## src/rtl/pll_reset_pkg.sv

```systemverilog
// Shared types and counter-width helpers for the PLL reset sequencer.
// Pure definitions; no timing or flow control.
package pll_reset_pkg;

    typedef enum logic [2:0] {
        WAIT_LOCK = 3'd0,
        STABLE    = 3'd1,
        RELEASE   = 3'd2,
        RUN       = 3'd3,
        PLLRST    = 3'd4
    } seq_state_t;

    // Bits needed to count 0..n-1, never less than one.
    function automatic int cnt_w(input int n);
        return (n <= 2) ? 1 : $clog2(n);
    endfunction

    function automatic int max3(input int a, input int b, input int c);
        int m;
        m = (a > b) ? a : b;
        return (m > c) ? m : c;
    endfunction

    localparam int DEF_STABLE_W  = $clog2(1024);
    localparam int DEF_GAP_W     = $clog2(16);
    localparam int DEF_TIMEOUT_W = $clog2(65536);

endpackage

```

## src/rtl/pll_reset_sequencer_if.sv

```systemverilog
// Lock input, count clear and the staged reset outputs of the PLL reset sequencer.
// master = sequencer side, slave = PLL / consumer side.
interface pll_reset_sequencer_if #(
    parameter int CNT_W = 8
) ();
    logic             locked;
    logic             count_clr;
    logic             rst_mem;
    logic             rst_func;
    logic             rst_cpu;
    logic             ready;
    logic             pll_rst;
    logic [CNT_W-1:0] lock_loss_count;

    modport master (
        input  locked, count_clr,
        output rst_mem, rst_func, rst_cpu, ready, pll_rst, lock_loss_count
    );

    modport slave (
        output locked, count_clr,
        input  rst_mem, rst_func, rst_cpu, ready, pll_rst, lock_loss_count
    );
endinterface

```

## src/rtl/pll_reset_sequencer_sync.sv

```systemverilog
// SYNC_STAGES-deep flop chain bringing the raw PLL lock into the clock domain.
// Latency SYNC_STAGES edges; async clear forces the output low.
module lock_synchroniser #(
    parameter int SYNC_STAGES = 2
) (
    input  logic clock,
    input  logic reset,
    input  logic d_i,
    output logic q_o
);
    logic [SYNC_STAGES-1:0] sync_q;

    always_ff @(posedge clock or posedge reset) begin
        if (reset) begin
            sync_q <= '0;
        end else begin
            sync_q <= {sync_q[SYNC_STAGES-2:0], d_i};
        end
    end

    assign q_o = sync_q[SYNC_STAGES-1];
endmodule

```

## src/rtl/pll_reset_sequencer.sv

```systemverilog
// Staged reset release mem -> func -> cpu after a stable PLL lock; any lock loss after release began re-asserts all.
// No backpressure. Define PLL_RESET_SEQ_WATCHDOG_EN to add the WAIT_LOCK timeout that pulses pll_rst.
module pll_reset_sequencer
    import pll_reset_pkg::*;
#(
    parameter int SYNC_STAGES    = 2,
    parameter int STABLE_CYCLES  = 1024,
    parameter int STAGE_GAP      = 16,
    parameter int TIMEOUT_CYCLES = 65536,
    parameter int PLLRST_CYCLES  = 8,
    parameter int CNT_W          = 8
) (
    input  logic                  clock,
    input  logic                  reset,
    pll_reset_sequencer_if.master bus
);
    localparam int SEQ_W = max3(cnt_w(STABLE_CYCLES), cnt_w(STAGE_GAP), cnt_w(PLLRST_CYCLES));

    // STABLE leaves on the edge where the count would reach STABLE_CYCLES-1.
    localparam logic [SEQ_W-1:0] STABLE_LAST = SEQ_W'(STABLE_CYCLES - 2);
    localparam logic [SEQ_W-1:0] GAP_LAST    = SEQ_W'(STAGE_GAP - 1);

    if (SYNC_STAGES < 2 || STABLE_CYCLES < 2 || STAGE_GAP < 1 ||
        TIMEOUT_CYCLES < 2 || PLLRST_CYCLES < 1 || CNT_W < 1) begin : g_bad_params
        $error("pll_reset_sequencer: parameter out of range");
    end

    logic             lock_s;
    seq_state_t       state_q;
    logic [SEQ_W-1:0] seq_cnt_q;
    logic             rst_mem_q;
    logic             rst_func_q;
    logic             rst_cpu_q;
    logic             ready_q;
    logic             loss_inc;
    logic [CNT_W-1:0] loss_cnt_q;
    logic [CNT_W-1:0] loss_cnt_d;

    lock_synchroniser #(
        .SYNC_STAGES (SYNC_STAGES)
    ) u_sync (
        .clock (clock),
        .reset (reset),
        .d_i   (bus.locked),
        .q_o   (lock_s)
    );

    assign loss_inc = ((state_q == RELEASE) || (state_q == RUN)) && !lock_s;

`ifdef PLL_RESET_SEQ_WATCHDOG_EN
    localparam int WDT_W = cnt_w(TIMEOUT_CYCLES);
    localparam logic [WDT_W-1:0] WDT_LAST  = WDT_W'(TIMEOUT_CYCLES - 1);
    localparam logic [SEQ_W-1:0] PRST_LAST = SEQ_W'(PLLRST_CYCLES - 1);

    logic [WDT_W-1:0] wdt_q;
    logic [WDT_W-1:0] wdt_d;
    logic             pll_rst_q;

    // Runs only while waiting without lock; anything else, including the timeout itself, clears it.
    always_comb begin
        wdt_d = '0;
        if ((state_q == WAIT_LOCK) && !lock_s && (wdt_q != WDT_LAST)) begin
            wdt_d = wdt_q + 1'b1;
        end
    end

    always_ff @(posedge clock or posedge reset) begin
        if (reset) begin
            wdt_q <= '0;
        end else begin
            wdt_q <= wdt_d;
        end
    end

    assign bus.pll_rst = pll_rst_q;
`else
    assign bus.pll_rst = 1'b0;
`endif

    always_ff @(posedge clock or posedge reset) begin
        if (reset) begin
            state_q    <= WAIT_LOCK;
            seq_cnt_q  <= '0;
            rst_mem_q  <= 1'b1;
            rst_func_q <= 1'b1;
            rst_cpu_q  <= 1'b1;
            ready_q    <= 1'b0;
`ifdef PLL_RESET_SEQ_WATCHDOG_EN
            pll_rst_q  <= 1'b0;
`endif
        end else if (loss_inc) begin
            state_q    <= WAIT_LOCK;
            seq_cnt_q  <= '0;
            rst_mem_q  <= 1'b1;
            rst_func_q <= 1'b1;
            rst_cpu_q  <= 1'b1;
            ready_q    <= 1'b0;
        end else begin
            case (state_q)
                WAIT_LOCK: begin
                    seq_cnt_q <= '0;
                    if (lock_s) begin
                        state_q <= STABLE;
`ifdef PLL_RESET_SEQ_WATCHDOG_EN
                    end else if (wdt_q == WDT_LAST) begin
                        state_q   <= PLLRST;
                        pll_rst_q <= 1'b1;
`endif
                    end
                end
                STABLE: begin
                    if (!lock_s) begin
                        state_q   <= WAIT_LOCK;
                        seq_cnt_q <= '0;
                    end else if (seq_cnt_q == STABLE_LAST) begin
                        state_q   <= RELEASE;
                        seq_cnt_q <= '0;
                        rst_mem_q <= 1'b0;
                    end else begin
                        seq_cnt_q <= seq_cnt_q + 1'b1;
                    end
                end
                RELEASE: begin
                    // rst_func_q doubles as the "which stage is next" flag.
                    if (seq_cnt_q == GAP_LAST) begin
                        seq_cnt_q <= '0;
                        if (rst_func_q) begin
                            rst_func_q <= 1'b0;
                        end else begin
                            rst_cpu_q <= 1'b0;
                            ready_q   <= 1'b1;
                            state_q   <= RUN;
                        end
                    end else begin
                        seq_cnt_q <= seq_cnt_q + 1'b1;
                    end
                end
                RUN: begin
                    seq_cnt_q <= '0;
                end
                PLLRST: begin
`ifdef PLL_RESET_SEQ_WATCHDOG_EN
                    if (seq_cnt_q == PRST_LAST) begin
                        state_q   <= WAIT_LOCK;
                        seq_cnt_q <= '0;
                        pll_rst_q <= 1'b0;
                    end else begin
                        seq_cnt_q <= seq_cnt_q + 1'b1;
                    end
`else
                    state_q   <= WAIT_LOCK;
                    seq_cnt_q <= '0;
`endif
                end
                default: begin
                    state_q   <= WAIT_LOCK;
                    seq_cnt_q <= '0;
                end
            endcase
        end
    end

    // A clear coinciding with a loss keeps that loss.
    always_comb begin
        loss_cnt_d = loss_cnt_q;
        if (bus.count_clr) begin
            loss_cnt_d = loss_inc ? CNT_W'(1) : '0;
        end else if (loss_inc && (loss_cnt_q != {CNT_W{1'b1}})) begin
            loss_cnt_d = loss_cnt_q + 1'b1;
        end
    end

    always_ff @(posedge clock or posedge reset) begin
        if (reset) begin
            loss_cnt_q <= '0;
        end else begin
            loss_cnt_q <= loss_cnt_d;
        end
    end

    assign bus.rst_mem         = rst_mem_q;
    assign bus.rst_func        = rst_func_q;
    assign bus.rst_cpu         = rst_cpu_q;
    assign bus.ready           = ready_q;
    assign bus.lock_loss_count = loss_cnt_q;
endmodule

```

## src/flat_wrapper.sv

```systemverilog
// flat-port wrapper written by rule: the top's interface ports become plain ports
module pll_reset_sequencer_flat import pll_reset_pkg::*;
#(
    parameter int SYNC_STAGES    = 2,
    parameter int STABLE_CYCLES  = 1024,
    parameter int STAGE_GAP      = 16,
    parameter int TIMEOUT_CYCLES = 65536,
    parameter int PLLRST_CYCLES  = 8,
    parameter int CNT_W          = 8
)
  (clock, reset, bus_locked, bus_count_clr, bus_rst_mem, bus_rst_func, bus_rst_cpu, bus_ready, bus_pll_rst, bus_lock_loss_count);
  pll_reset_sequencer_if #(.CNT_W(CNT_W)) bus_i ();
  input  logic clock;
  input  logic reset;
  input wire logic [$bits(bus_i.locked)-1:0] bus_locked;
  input wire logic [$bits(bus_i.count_clr)-1:0] bus_count_clr;
  output wire logic [$bits(bus_i.rst_mem)-1:0] bus_rst_mem;
  output wire logic [$bits(bus_i.rst_func)-1:0] bus_rst_func;
  output wire logic [$bits(bus_i.rst_cpu)-1:0] bus_rst_cpu;
  output wire logic [$bits(bus_i.ready)-1:0] bus_ready;
  output wire logic [$bits(bus_i.pll_rst)-1:0] bus_pll_rst;
  output wire logic [$bits(bus_i.lock_loss_count)-1:0] bus_lock_loss_count;
  assign bus_i.locked = bus_locked;
  assign bus_i.count_clr = bus_count_clr;
  assign bus_rst_mem = bus_i.rst_mem;
  assign bus_rst_func = bus_i.rst_func;
  assign bus_rst_cpu = bus_i.rst_cpu;
  assign bus_ready = bus_i.ready;
  assign bus_pll_rst = bus_i.pll_rst;
  assign bus_lock_loss_count = bus_i.lock_loss_count;
  pll_reset_sequencer #(.SYNC_STAGES(SYNC_STAGES), .STABLE_CYCLES(STABLE_CYCLES), .STAGE_GAP(STAGE_GAP), .TIMEOUT_CYCLES(TIMEOUT_CYCLES), .PLLRST_CYCLES(PLLRST_CYCLES), .CNT_W(CNT_W)) u_core (.clock(clock), .reset(reset), .bus(bus_i));
endmodule
```

## config.mk

```make
export PLATFORM = ihp-sg13g2
export DESIGN_NAME = pll_reset_sequencer_flat
export DESIGN_NICKNAME = d
export VERILOG_FILES = /design/src/rtl/pll_reset_pkg.sv /design/src/rtl/pll_reset_sequencer_if.sv /design/src/rtl/pll_reset_sequencer_sync.sv /design/src/rtl/pll_reset_sequencer.sv /design/src/flat_wrapper.sv
export SDC_FILE = /design/constraint.sdc
export NUM_CORES = 1
export LEC_CHECK = 0
export BUFFER_PORTS_ARGS = -buffer_cell sg13g2_buf_2
export CAP_MARGIN = 40
export CORE_MARGIN = 17
export CORE_UTILIZATION = 56
export DETAILED_ROUTE_END_ITERATION = 7
export MAX_ROUTING_LAYER = Metal4
export PLACE_DENSITY = 0.8
export SETUP_SLACK_MARGIN = 0.5
export SLEW_MARGIN = 20
export SYNTH_ARGS = -nofsm -noshare
export SYNTH_HDL_FRONTEND = slang
export SYNTH_SLANG_ARGS = --single-unit
```

## constraint.sdc

```tcl
create_clock -name clock -period 1.43 [get_ports clock]
set_clock_uncertainty 0.2 [all_clocks]
set_input_delay 0.143 -clock clock [delete_from_list [all_inputs] [get_ports clock]]
set_output_delay 0.143 -clock clock [all_outputs]
set_load 0.01 [all_outputs]
```

# Word level (Yosys, flattened, before mapping)

Index checks and enable logic that the tools add are counted.

Register bits after elaboration: 27
Bits of input ports: 4
Word-level logic and storage cells: 67

Add/subtract/negate cells: 2
Eq/ne operators: 12
Mux-type cells: 30
Reductions and logical operators: 15

Operators by type and width:

| cell                                                  | count |
|---|---|
| two-way mux 10 bit                                    | 4 |
| one-hot mux 10 bit (2 select lines)                   | 1 |
| two-way mux 3 bit                                     | 6 |
| two-way mux 1 bit                                     | 16 |
| two-way mux 8 bit                                     | 2 |
| one-hot mux 3 bit (4 select lines)                    | 1 |
| nonzero test 2 bit                                    | 6 |
| adder 10 x 1 -> 10 bit, second input constant         | 1 |
| equality test 10 bit, second input constant           | 1 |
| equality test 10 x 4 -> 1 bit, second input constant  | 1 |
| adder 8 x 1 -> 8 bit, second input constant           | 1 |
| inequality test 8 bit, second input constant          | 1 |
| equality test 3 x 2 -> 1 bit, second input constant   | 2 |
| inequality test 3 x 2 -> 1 bit, second input constant | 2 |
| AND reduction 3 bit                                   | 2 |
| AND reduction 5 bit                                   | 1 |
| inequality test 4 x 2 -> 1 bit, second input constant | 1 |
| equality test 3 x 1 -> 1 bit, second input constant   | 1 |
| logical NOT 3 bit                                     | 1 |
| inequality test 3 bit, second input constant          | 1 |
| logical AND 1 bit                                     | 2 |
| inequality test 2 x 1 -> 1 bit, second input constant | 1 |
| inequality test 2 bit, second input constant          | 1 |
| AND reduction 2 bit                                   | 1 |
| other kinds (2)                                       | 2 |

# Logic depth before layout (Yosys ltp)

Gate-level depths: netlist of run 1.

Word-level depth: 6
Gate-level depth with buffers: 6
Depth with buffers taken out: 5

# Modules after synthesis

From an unflattened synthesis of run 1, not the netlist that was laid out.

Cells, all modules: 131
Area, all modules: 2262.5 um2

By module, submodules not included:

| module              | instances | area each (um2) | cells each |
|---|---|---|---|
| pll_reset_sequencer | 1         | 2157.3          | 128 |
| lock_synchroniser   | 1         | 105.2           | 3 |

# Worst setup path before layout of run 1

OpenSTA, ideal clock, no wires.

Path kind: register to register
Start point: register u_core.seq_cnt_q[5]
End point: register u_core.seq_cnt_q[4]
Buffers on the path: 1
Clock period less this slack: 1.227 ns
Arrival: 0.905 ns
Cell stages (with the launch flop): 7
Data required time: 1.107 ns
Slack: 0.203 ns
Path through: dfrbpq_1 > nand4_1 > nor4_2 > nor2b_1 > o21ai_1 > buf_4 > nor3_1

Word-level cells in the longest chain between the ends: 5
Elaborated cells between the ends (all ways): 7

Ends and longest elaborated chain:

| what                                    | line                       | text |
|---|---|---|
| start: declaration                      | pll_reset_sequencer.sv:30  | `logic [SEQ_W-1:0] seq_cnt_q;` |
| start signal: assignment                | pll_reset_sequencer.sv:120 | `seq_cnt_q <= seq_cnt_q + 1'b1;` |
| start signal: assignment                | pll_reset_sequencer.sv:135 | `seq_cnt_q <= seq_cnt_q + 1'b1;` |
| equality test 10 bit                    | pll_reset_sequencer.sv:115 | `end else if (seq_cnt_q == STABLE_LAST) begin` |
| two-way mux 10 bit                      | pll_reset_sequencer.sv:115 |  |
| two-way mux 10 bit                      | pll_reset_sequencer.sv:112 | `if (!lock_s) begin` |
| one-hot mux 10 bit (2 select lines) (*) | pll_reset_sequencer.sv:99  | `case (state_q)` |
| two-way mux 10 bit (*)                  | pll_reset_sequencer.sv:91  | `end else if (loss_inc) begin` |

Every way passes the cells marked *; elsewhere a longest branch is shown, timed or not.
A chain may end at the register's enable or synchronous reset.

# Worst setup path in the final report of run 1

Start point: register u_core.seq_cnt_q[7]
End point: register u_core.seq_cnt_q[1]

The elaborated chain is that of the path after synthesis.

==> results.py, run 1 <==
metrics = {
    "yosys": {
        "synth_area_per_cell_um2": 17.9,
        "synthDistinctLibCells": 25,
        "seq_area_frac_synth_pct": 57.4,
        "yosys_most_used_dff": "dfrbpq_1",
        "synthesis.nets": 128,
        "syn_inst": 124,
        "netlist_area_um2": 2220,
        "synth_warnings": 1,
        "synth-seq-cells": 26,
    },
    "detailed_routing": {
        "drt_iter0_drc": 72,
        "drt_drc_violations_left": 0,
        "routed_wl_um": 4000,
        "vias": 1067,
        "vias_per_cell": 5.90,
        "metal2Wirelength_um": 2130,
        "wire_per_inst_um": 22.1,
        "firstDrtPassIters": 4,
        "postRouteAntennaNets": 0,
        "wl_metal4_um": 143,
        "metal3_length_um": 1730,
    },
    "setup_path": {
        "crit_fanout": 4,
        "worstSetupStartpointType": "flop",
        "r2r-start": "u_core.seq_cnt_q[7]",
        "cp_top_family": "simple AND/OR/NAND/NOR gates",
        "timing.reg2reg.setup_slack_ns": 0.07,
        "r2r_cells": 7,
        "cp-end-kind": "flop",
        "worst-path-buf-inv": 2,
        "cp_cell_sequence": "nand4_1, buf_1, nor4_2, nor2b_1, o21ai_1, buf_2, nor2_2",
        "r2r-end": "u_core.seq_cnt_q[1]",
        "cp.arrival_ns": 1.25,
        "slowest_delay_ns": 0.21,
        "cp_slowest_cell": "dfrbpq_2",
        "critPathRequiredTime_ns": 1.32,
        "worstSetupPathType": "reg -> reg",
    },
    "place": {
        "port_buffers": 15,
        "dp_hpwl_um": 2530,
        "pre_cts_ws_ns": 0.125,
        "gp_congestion": 0.582,
    },
    "hold_path": {
        "hold_path.class": "reg -> reg",
        "min_to": "u_core.u_sync.sync_q[1]",
        "hold_start": "u_core.u_sync.sync_q[0]",
        "whs_path_depth": 0,
    },
    "clocking": {
        "cts_tree": "built",
        "clk_pin_slew_ns": 0.08,
        "cts.htree.levels": 2,
        "cts.sinks": 26,
        "clock-root-buffer": "buf_2",
        "insertion_delay_ns": 0.20,
        "clk_path_buf_depth": 2,
        "cts-buffers-inserted": 5,
    },
    "sta": {
        "fin_crit_sh_pct": 95.1,
        "rsz0062_at_grt": "yes",
        "maxSlewHeadroom_pct": 90.7,
        "hold_violations": 0,
        "holdWs_ns": 0.00859,
        "min_period_ns": 1.36,
        "setup_slack_ns": 0.0703,
        "tightestPinTransition_ns": 0.234,
        "drv_fanout": 0,
        "max_freq_mhz": 735,
        "setup_viol": 0,
        "slew_violations": 0,
    },
    "cells_and_area": {
        "nets": 185,
        "drive_gt1_share_pct": 36.5,
        "final_cell_mix": "26 x buf_2, 25 x buf_1, 17 x dfrbpq_2",
        "final_common_cell": "buf_2",
        "area_delta_synth_final_pct": 27.0,
        "antennaDiodeCount": 0,
    },
    "global_route": {
        "antenna_found_initial": 0,
        "grt_pass1_vias": 1087,
        "grt_pass1_wl_um": 6440,
        "overflow": 0,
        "grt_util_all_layers_pct": 8.73,
        "grt_max_degree": 9,
    },
    "floorplan": {
        "io_pins": 17,
        "taps": 0,
        "fp.dieH_um": 96.9,
        "start_util_pct": 58.8,
        "dieArea_um2": 9390,
        "die_width_um": 96.9,
        "core_um2": 3770,
        "core.rowCount": 16,
    },
    "power": {
        "total_leakage_power_nw": 78.3,
        "power_w": 0.00124,
        "pwr_density_cell_nw_per_um2": 441,
        "vdd_drop_max_v": 0.00468,
    },
    "status": {
        "outcome": "complete, no violations",
    },
    "job": {
        "maxCapViolations": 0,
    },
}
synthesized netlist by cell type (4+ instances only):
library cell / instances / area [µm²]
xor2_1: 7 / 102
xnor2_1: 5 / 72.6
inv_1: 8 / 43.5
nand2_1: 8 / 58.1
nor2_1: 20 / 145
a21oi_1: 9 / 81.6
nor3_1: 4 / 36.3
and2_1: 4 / 36.3
nor2b_1: 6 / 54.4
dfrbpq_1: 26 / 1270
nand3_1: 6 / 54.4
per-layer routing:
layer   vias up  GRT usage [%]  part of all wire, %
Metal4        0          0.213                  3.6
Metal3       25           9.38                   43
Metal5        -              -                    0
Metal2      495           16.4                   53
Metal1      547              -                    -
kinds of logic (layout without fill, tap and decap cells):
group           Yosys count  count (layout)  share of synthesized area, %
flops                    26              26                          57.4
other cells               1               1                         0.327
compound gates           14              14                          6.22
simple gates             61              61                          25.2
buf+inv                  10              67                          2.95
xor+xnor                 12              12                          7.86
how the worst max path moves through the flow:
| stage | endpoint | from | slack, ns | depth (start not counted) |
|---|---|---|---|---|
| global placement | u_core.state_q[0] | u_core.seq_cnt_q[7] | 0.19 | 5 |
| floorplan | u_core.seq_cnt_q[1] | u_core.seq_cnt_q[7] | 0.27 | 6 |
| finish | u_core.seq_cnt_q[1] | u_core.seq_cnt_q[7] | 0.07 | 7 |
| global route | u_core.state_q[0] | u_core.state_q[0] | -0.03 | 6 |
| detailed placement | u_core.seq_cnt_q[7] | u_core.seq_cnt_q[6] | 0.13 | 6 |
| CTS | u_core.seq_cnt_q[9] | u_core.seq_cnt_q[8] | 0.14 | 10 |
sequential cells by signal, indices dropped and copies added, names as in the netlist:
name,cells
u_core.seq_cnt_q,10
u_core.bus.lock_loss_count,8
u_core.state_q,2
u_core.u_sync.sync_q,2
u_core.bus.ready,1
u_core.bus.rst_cpu,1
u_core.bus.rst_func,1
u_core.bus.rst_mem,1
layout make-up:
class                      instances  area (µm²)
sequential                        26        1300
clock buffer                       5        45.4
multi-input combinational         87         931
timing repair buffer              52         472
fill                             155         958
inverter                           8        45.4
tie                                1        7.26
clock inverter                     2        10.9
per-stage QoR:
| stage | setup TNS, ns | utilization, % | cell area (µm²) | instances |
|---|---|---|---|---|
| global route | -0.0277 | 74.6 | 2820 | 181 |
| CTS | 0 | 72.7 | 2750 | 178 |
| floorplan | 0 | - | 2270 | 124 |
| global placement | 0 | 64.2 | 2420 | 143 |
| detailed placement | 0 | 64.2 | 2420 | 143 |
| finish | 0 | 74.6 | 2820 | 181 |
where the power goes:
part	internal (W)	total [W]	switching [W]
clock network	0.0000746	0.000219	0.000144
registers	0.000980	0.000985	0.00000490
logic	0.0000149	0.0000376	0.0000227
total	0.00107	0.00124	0.000172
timing repair:
action,CTS,global route
pin swaps,14,4
endpoints found under the setup margin,24,30
setup buffers,25,3
gates resized for setup,10,13
hold endpoints to repair,11,0
gates cloned,0,0
hold buffers,3,0
worst reg2reg max path, stage by stage (launching register included):
cell,delay [ns]
dfrbpq_2,0.21
nand4_1,0.17
buf_1,0.12
nor4_2,0.11
nor2b_1,0.06
o21ai_1,0.17
buf_2,0.16
nor2_2,0.04
No activity file was read; power rests on OpenSTA's default activity.
==> run 2: changes to the inputs <==
--- a/config.mk
+++ b/config.mk
@@ -7,11 +7,13 @@
 export LEC_CHECK = 0
 export BUFFER_PORTS_ARGS = -buffer_cell sg13g2_buf_2
 export CAP_MARGIN = 40
+export CELL_PAD_IN_SITES_DETAIL_PLACEMENT = 1
+export CELL_PAD_IN_SITES_GLOBAL_PLACEMENT = 1
 export CORE_MARGIN = 17
-export CORE_UTILIZATION = 56
+export CORE_UTILIZATION = 45
 export DETAILED_ROUTE_END_ITERATION = 7
 export MAX_ROUTING_LAYER = Metal4
-export PLACE_DENSITY = 0.8
+export PLACE_DENSITY_LB_ADDON = 0.15
 export SETUP_SLACK_MARGIN = 0.5
 export SLEW_MARGIN = 20
 export SYNTH_ARGS = -nofsm -noshare
==> run 2 against run 1 <==
Compared with the run above:
- fmax rose by 3.2%
- flip-flop and latch count unchanged
- combinational power grew 7.4%
- first-iteration DRC count decreased by 36%
==> results.py, run 2 (same netlist as run 1, synthesis figures left out) <==
metrics = {
    "power": {
        "power_w": 0.00133,
        "vdd_drop_max_v": 0.00311,
        "total_leakage_power_nw": 111,
        "pwr_density_cell_nw_per_um2": 452,
    },
    "hold_path": {
        "hold_start": "u_core.u_sync.sync_q[0]",
        "hold_path.class": "reg -> reg",
    },
    "cells_and_area": {
        "final_cell_mix": "27 x buf_1, 22 x buf_2, 20 x dfrbpq_2",
        "largest-register": "u_core.seq_cnt_q",
        "nets": 190,
        "antennaDiodeCount": 0,
        "final_common_cell": "buf_1",
        "final_cells": 187,
        "drive_gt1_share_pct": 39.0,
        "largest_register_ffs": 10,
        "area_delta_synth_final_pct": 32.9,
        "design_area_um2": 2950,
    },
    "clocking": {
        "cts.sinks": 26,
        "cts-buffers-inserted": 5,
        "cts_tree": "built",
        "clock-root-buffer": "buf_4",
        "insertion_delay_ns": 0.20,
        "cts.htree.levels": 2,
        "clk_path_buf_depth": 2,
        "clk_pin_slew_ns": 0.05,
    },
    "detailed_routing": {
        "vias_per_cell": 5.81,
        "firstDrtPassIters": 4,
        "vias": 1087,
        "drt_iter0_drc": 46,
        "wire_per_inst_um": 24.3,
        "postRouteAntennaNets": 0,
        "drt_drc_violations_left": 0,
        "routed_wl_um": 4550,
    },
    "floorplan": {
        "start_util_pct": 46.8,
        "core.rowCount": 18,
        "fp.dieH_um": 104,
        "taps": 0,
        "core_um2": 4740,
        "dieArea_um2": 10900,
        "io_pins": 17,
        "die_width_um": 104,
    },
    "setup_path": {
        "worstSetupStartpointType": "flop",
        "worstSetupPathType": "reg -> reg",
        "timing.reg2reg.setup_slack_ns": 0.11,
        "r2r_cells": 5,
        "r2r-start": "u_core.state_q[0]",
        "crit_end": "u_core.state_q[0]",
        "crit_fanout": 4,
        "cp-end-kind": "flop",
        "critPathLaunch": "u_core.state_q[0]",
        "critPathRequiredTime_ns": 1.27,
        "cp.arrival_ns": 1.16,
        "r2r-end": "u_core.state_q[0]",
    },
    "place": {
        "port_buffers": 15,
        "dp_cells": 143,
        "dp_hpwl_um": 2760,
        "post_dp_cell_area_um2": 2420,
        "gp_congestion": 0.597,
    },
    "global_route": {
        "overflow": 0,
        "grt_util_all_layers_pct": 8.61,
        "grt.busiest_layer": "Metal2",
        "antenna_found_initial": 0,
        "grt_pass1_wl_um": 7290,
        "use_metal3_pct": 8.73,
        "grt.metal4_usage_pct": 0,
        "grt_max_degree": 9,
        "grt_pass1_vias": 1168,
        "grtUsagemetal2_pct": 17.1,
    },
    "sta": {
        "drv_fanout": 0,
        "maxSlewHeadroom_pct": 90.3,
        "fin_crit_sh_pct": 92.2,
        "min_period_ns": 1.32,
        "tns_ns": 0,
        "max_freq_mhz": 759,
        "tightestPinTransition_ns": 0.243,
        "setup_viol": 0,
        "hold_violations": 0,
        "slew_violations": 0,
        "rsz0062_at_grt": "yes",
    },
    "status": {
        "outcome": "complete, no violations",
    },
    "job": {
        "maxCapViolations": 0,
    },
}
## run 2: worst min-delay path by stage
stage                         endpoint  slack [ns]  cells past startpoint
2_1_floorplan  u_core.u_sync.sync_q[0]       -0.02                      0
3_3_place_gp   u_core.u_sync.sync_q[1]       -0.02                      0
3_5_place_dp   u_core.u_sync.sync_q[1]       -0.01                      0
4_1_cts        u_core.u_sync.sync_q[1]       0.002                      0
5_1_grt        u_core.u_sync.sync_q[1]        0.01                      0
6_report       u_core.u_sync.sync_q[1]       0.001                      0
## run 2: cell type report
cell class / count / area, µm²
Clock buffer: 6 / 79.8
Fill cell: 304 / 1790
Multi-Input combinational cell: 87 / 934
Inverter: 8 / 45.4
Clock inverter: 2 / 10.9
Tie cell: 1 / 7.26
Timing Repair Buffer: 57 / 559
Sequential cell: 26 / 1310
## run 2: worst max-delay path, stage by stage (launching register included)
cell and delay (ns):
dfrbpq_1 0.22, nor2b_1 0.18, and2_1 0.14, a21oi_2 0.09, or2_2 0.15, a221oi_1 0.18
## run 2: routing by layer
metal,wire [µm],part of all wire (%)
Metal3,1770,39
Metal2,2730,60
Metal4,54,1.2
Metal5,0,0
## run 2: metrics by stage
stage	util [%]	hold WS, ns	setup slack, ns
detailed placement	51.2	-0.0117	0.0594
CTS	58.6	0.00237	0.207
floorplan	-	-0.0248	0.273
finish	62.2	0.00124	0.112
global placement	51.2	-0.0151	0.121
global route	62.2	0.00984	0.0507
## run 2: repair_timing
| item | in CTS | in global routing |
|---|---|---|
| hold buffers | 2 | 0 |
| setup endpoints to repair | 24 | 31 |
| hold endpoints to repair | 9 | 0 |
| resized for setup | 7 | 27 |
| pin swaps | 9 | 12 |
| setup buffers | 28 | 6 |
## run 2: power breakdown
| part | total [W] | switching (W) | internal, W |
|---|---|---|---|
| Sequential | 0.000989 | 0.00000244 | 0.000987 |
| Combinational | 0.0000404 | 0.0000253 | 0.0000151 |
| Clock | 0.000302 | 0.000161 | 0.000141 |
==> run 3: changes to the inputs <==
--- a/config.mk
+++ b/config.mk
@@ -14,6 +14,7 @@
 export DETAILED_ROUTE_END_ITERATION = 7
 export MAX_ROUTING_LAYER = Metal4
 export PLACE_DENSITY_LB_ADDON = 0.15
+export REMOVE_ABC_BUFFERS = 1
 export SETUP_SLACK_MARGIN = 0.5
 export SLEW_MARGIN = 20
 export SYNTH_ARGS = -nofsm -noshare
==> run 3 against run 2 <==
Compared with the run above:
- die area is the same
- combinational power rose by 8.7%
- utilization grew 2.1 points
- cell count rose by 3.2%
- hold slack improved by 0.071 ns
- worst setup slack got worse by 0.023 ns
- clock power is 4% lower
- first-iteration DRC count is 4.3% higher
- critical endpoint is now u_core.seq_cnt_q[4]
==> results.py, run 3 (same netlist as run 1, synthesis figures left out) <==
metrics = {
    "status": {
        "outcome": "complete, no violations",
    },
    "cells_and_area": {
        "nets": 197,
        "area_delta_synth_final_pct": 37.5,
        "largest-register": "u_core.seq_cnt_q",
        "largest_register_ffs": 10,
        "final_cell_mix": "31 x buf_1, 22 x buf_2, 16 x dfrbpq_2",
        "final_common_cell": "buf_1",
        "drive_gt1_share_pct": 39.4,
        "antennaDiodeCount": 0,
    },
    "detailed_routing": {
        "wire_per_inst_um": 26.7,
        "postRouteAntennaNets": 0,
        "metal2Wirelength_um": 3010,
        "drt_drc_violations_left": 0,
        "vias": 1107,
        "metal3_length_um": 2030,
        "drt_iter0_drc": 48,
        "routed_wl_um": 5150,
        "vias_per_cell": 5.74,
        "wl_metal4_um": 107,
        "firstDrtPassIters": 4,
    },
    "sta": {
        "holdWs_ns": 0.0719,
        "tns_ns": 0,
        "rsz0062_at_grt": "yes",
        "max_freq_mhz": 746,
        "setup_viol": 0,
        "maxSlewHeadroom_pct": 90.2,
        "slew_violations": 0,
        "drv_fanout": 0,
        "fin_crit_sh_pct": 93.8,
        "hold_violations": 0,
        "min_period_ns": 1.34,
        "tightestPinTransition_ns": 0.245,
    },
    "global_route": {
        "antenna_found_initial": 0,
        "grt_pass1_vias": 1170,
        "overflow": 0,
        "grt_pass1_wl_um": 7180,
        "grt_util_all_layers_pct": 8.57,
        "grt_max_degree": 9,
    },
    "setup_path": {
        "worstSetupPathType": "reg -> reg",
        "worstSetupStartpointType": "flop",
        "critPathRequiredTime_ns": 1.31,
        "cp.arrival_ns": 1.22,
        "cp_slowest_cell": "dfrbpq_1",
        "crit_fanout": 5,
        "worst-path-buf-inv": 1,
        "cp_cell_sequence": "nand2_1, nor4_2, nor2b_1, o21ai_1, buf_2, nor3_1",
        "cp_top_family": "simple AND/OR/NAND/NOR gates",
        "slowest_delay_ns": 0.25,
        "cp-end-kind": "flop",
    },
    "clocking": {
        "clock-root-buffer": "buf_4",
        "insertion_delay_ns": 0.20,
        "cts_tree": "built",
        "cts.sinks": 26,
        "cts-buffers-inserted": 5,
        "cts.htree.levels": 2,
        "clk_pin_slew_ns": 0.05,
        "clk_path_buf_depth": 2,
    },
    "place": {
        "gp_congestion": 0.585,
        "port_buffers": 15,
        "dp_hpwl_um": 2760,
    },
    "power": {
        "total_leakage_power_nw": 104,
        "pwr_density_cell_nw_per_um2": 434,
        "vdd_drop_max_v": 0.00435,
    },
    "floorplan": {
        "die_width_um": 104,
        "start_util_pct": 46.8,
        "dieArea_um2": 10900,
        "fp.dieH_um": 104,
        "taps": 0,
        "core.rowCount": 18,
        "io_pins": 17,
        "core_um2": 4740,
    },
    "hold_path": {
        "hold_path.class": "in -> async",
    },
    "job": {
        "maxCapViolations": 0,
    },
}
run 3: changes by cell type in the layout (fill, tap and decap cells not counted), moves of 2 or more:
cell / change
nor2_2: +8
dfrbpq_1: +4
nor2_1: -8
nor3_1: +2
buf_1: +4
buf_4: -2
nor3_2: -2
dlygate4sd3_1: +2
buf_8: +2
dfrbpq_2: -4
run 3: power breakdown:
part	internal, W	switching [W]	total [W]
clock network	0.000133	0.000156	0.000289
logic	0.0000175	0.0000264	0.0000439
registers	0.000986	0.00000228	0.000988
total	0.00114	0.000184	0.00132
run 3: per-layer routing:
metal	global-route usage, %	share of wire, %
Metal2	16.4	58
Metal3	8.86	40
Metal4	0.363	2.1
Metal5	-	0
run 3: metrics by stage:
step | worst slack [ns] | total power [W] | std cells | utilization (%) | instance area, µm²
after global placement | 0.161 | 0.00103 | 145 | 50.5 | 2390
after global routing | 0.0181 | 0.00136 | 193 | 64.4 | 3050
after floorplan | 0.0763 | 0.00102 | 122 | - | 2200
final | 0.0893 | 0.00132 | 193 | 64.4 | 3050
after CTS | 0.221 | 0.00132 | 181 | 59.9 | 2840
after detailed placement | 0.0888 | 0.00103 | 145 | 50.5 | 2390
run 3: repair_timing:
action | 4_1_cts | 5_1_grt
hold endpoints to repair | 9 | 0
resized for setup | 35 | 22
hold buffers | 4 | 0
setup endpoints to repair | 24 | 30
pin swaps | 29 | 11
setup buffers | 25 | 12
run 3: path summary, 6_finish.rpt:
check,startpoint,to,slack [ns],depth (start not counted)
worst max-delay path,u_core.seq_cnt_q[4],u_core.seq_cnt_q[4],0.09,6
worst min-delay path,reset,u_core.u_sync.sync_q[1],0.07,2
worst max register to register,u_core.seq_cnt_q[4],u_core.seq_cnt_q[4],0.09,6
worst min register to register,u_core.bus.ready,u_core.bus.ready,0.10,2
max in group asynchronous,reset,u_core.seq_cnt_q[4],0.64,3
min in group clock,u_core.bus.ready,u_core.bus.ready,0.10,2
run 3: layout make-up:
cell class	instances	area, µm²
inverter	8	43.5
clock inverter	2	10.9
fill	304	1690
tie	1	7.26
multi-input combinational	87	965
timing repair buffer	64	646
sequential	26	1300
clock buffer	5	72.6
run 3: worst reg2reg max path, delay by kind of cell (launching register included):
kind	cells	stage delay [ns]
AND/OR/NAND/NOR	4	0.43
flip-flops	1	0.25
AO/OA/AOI/OAI	1	0.17
buffers and inverters	1	0.17
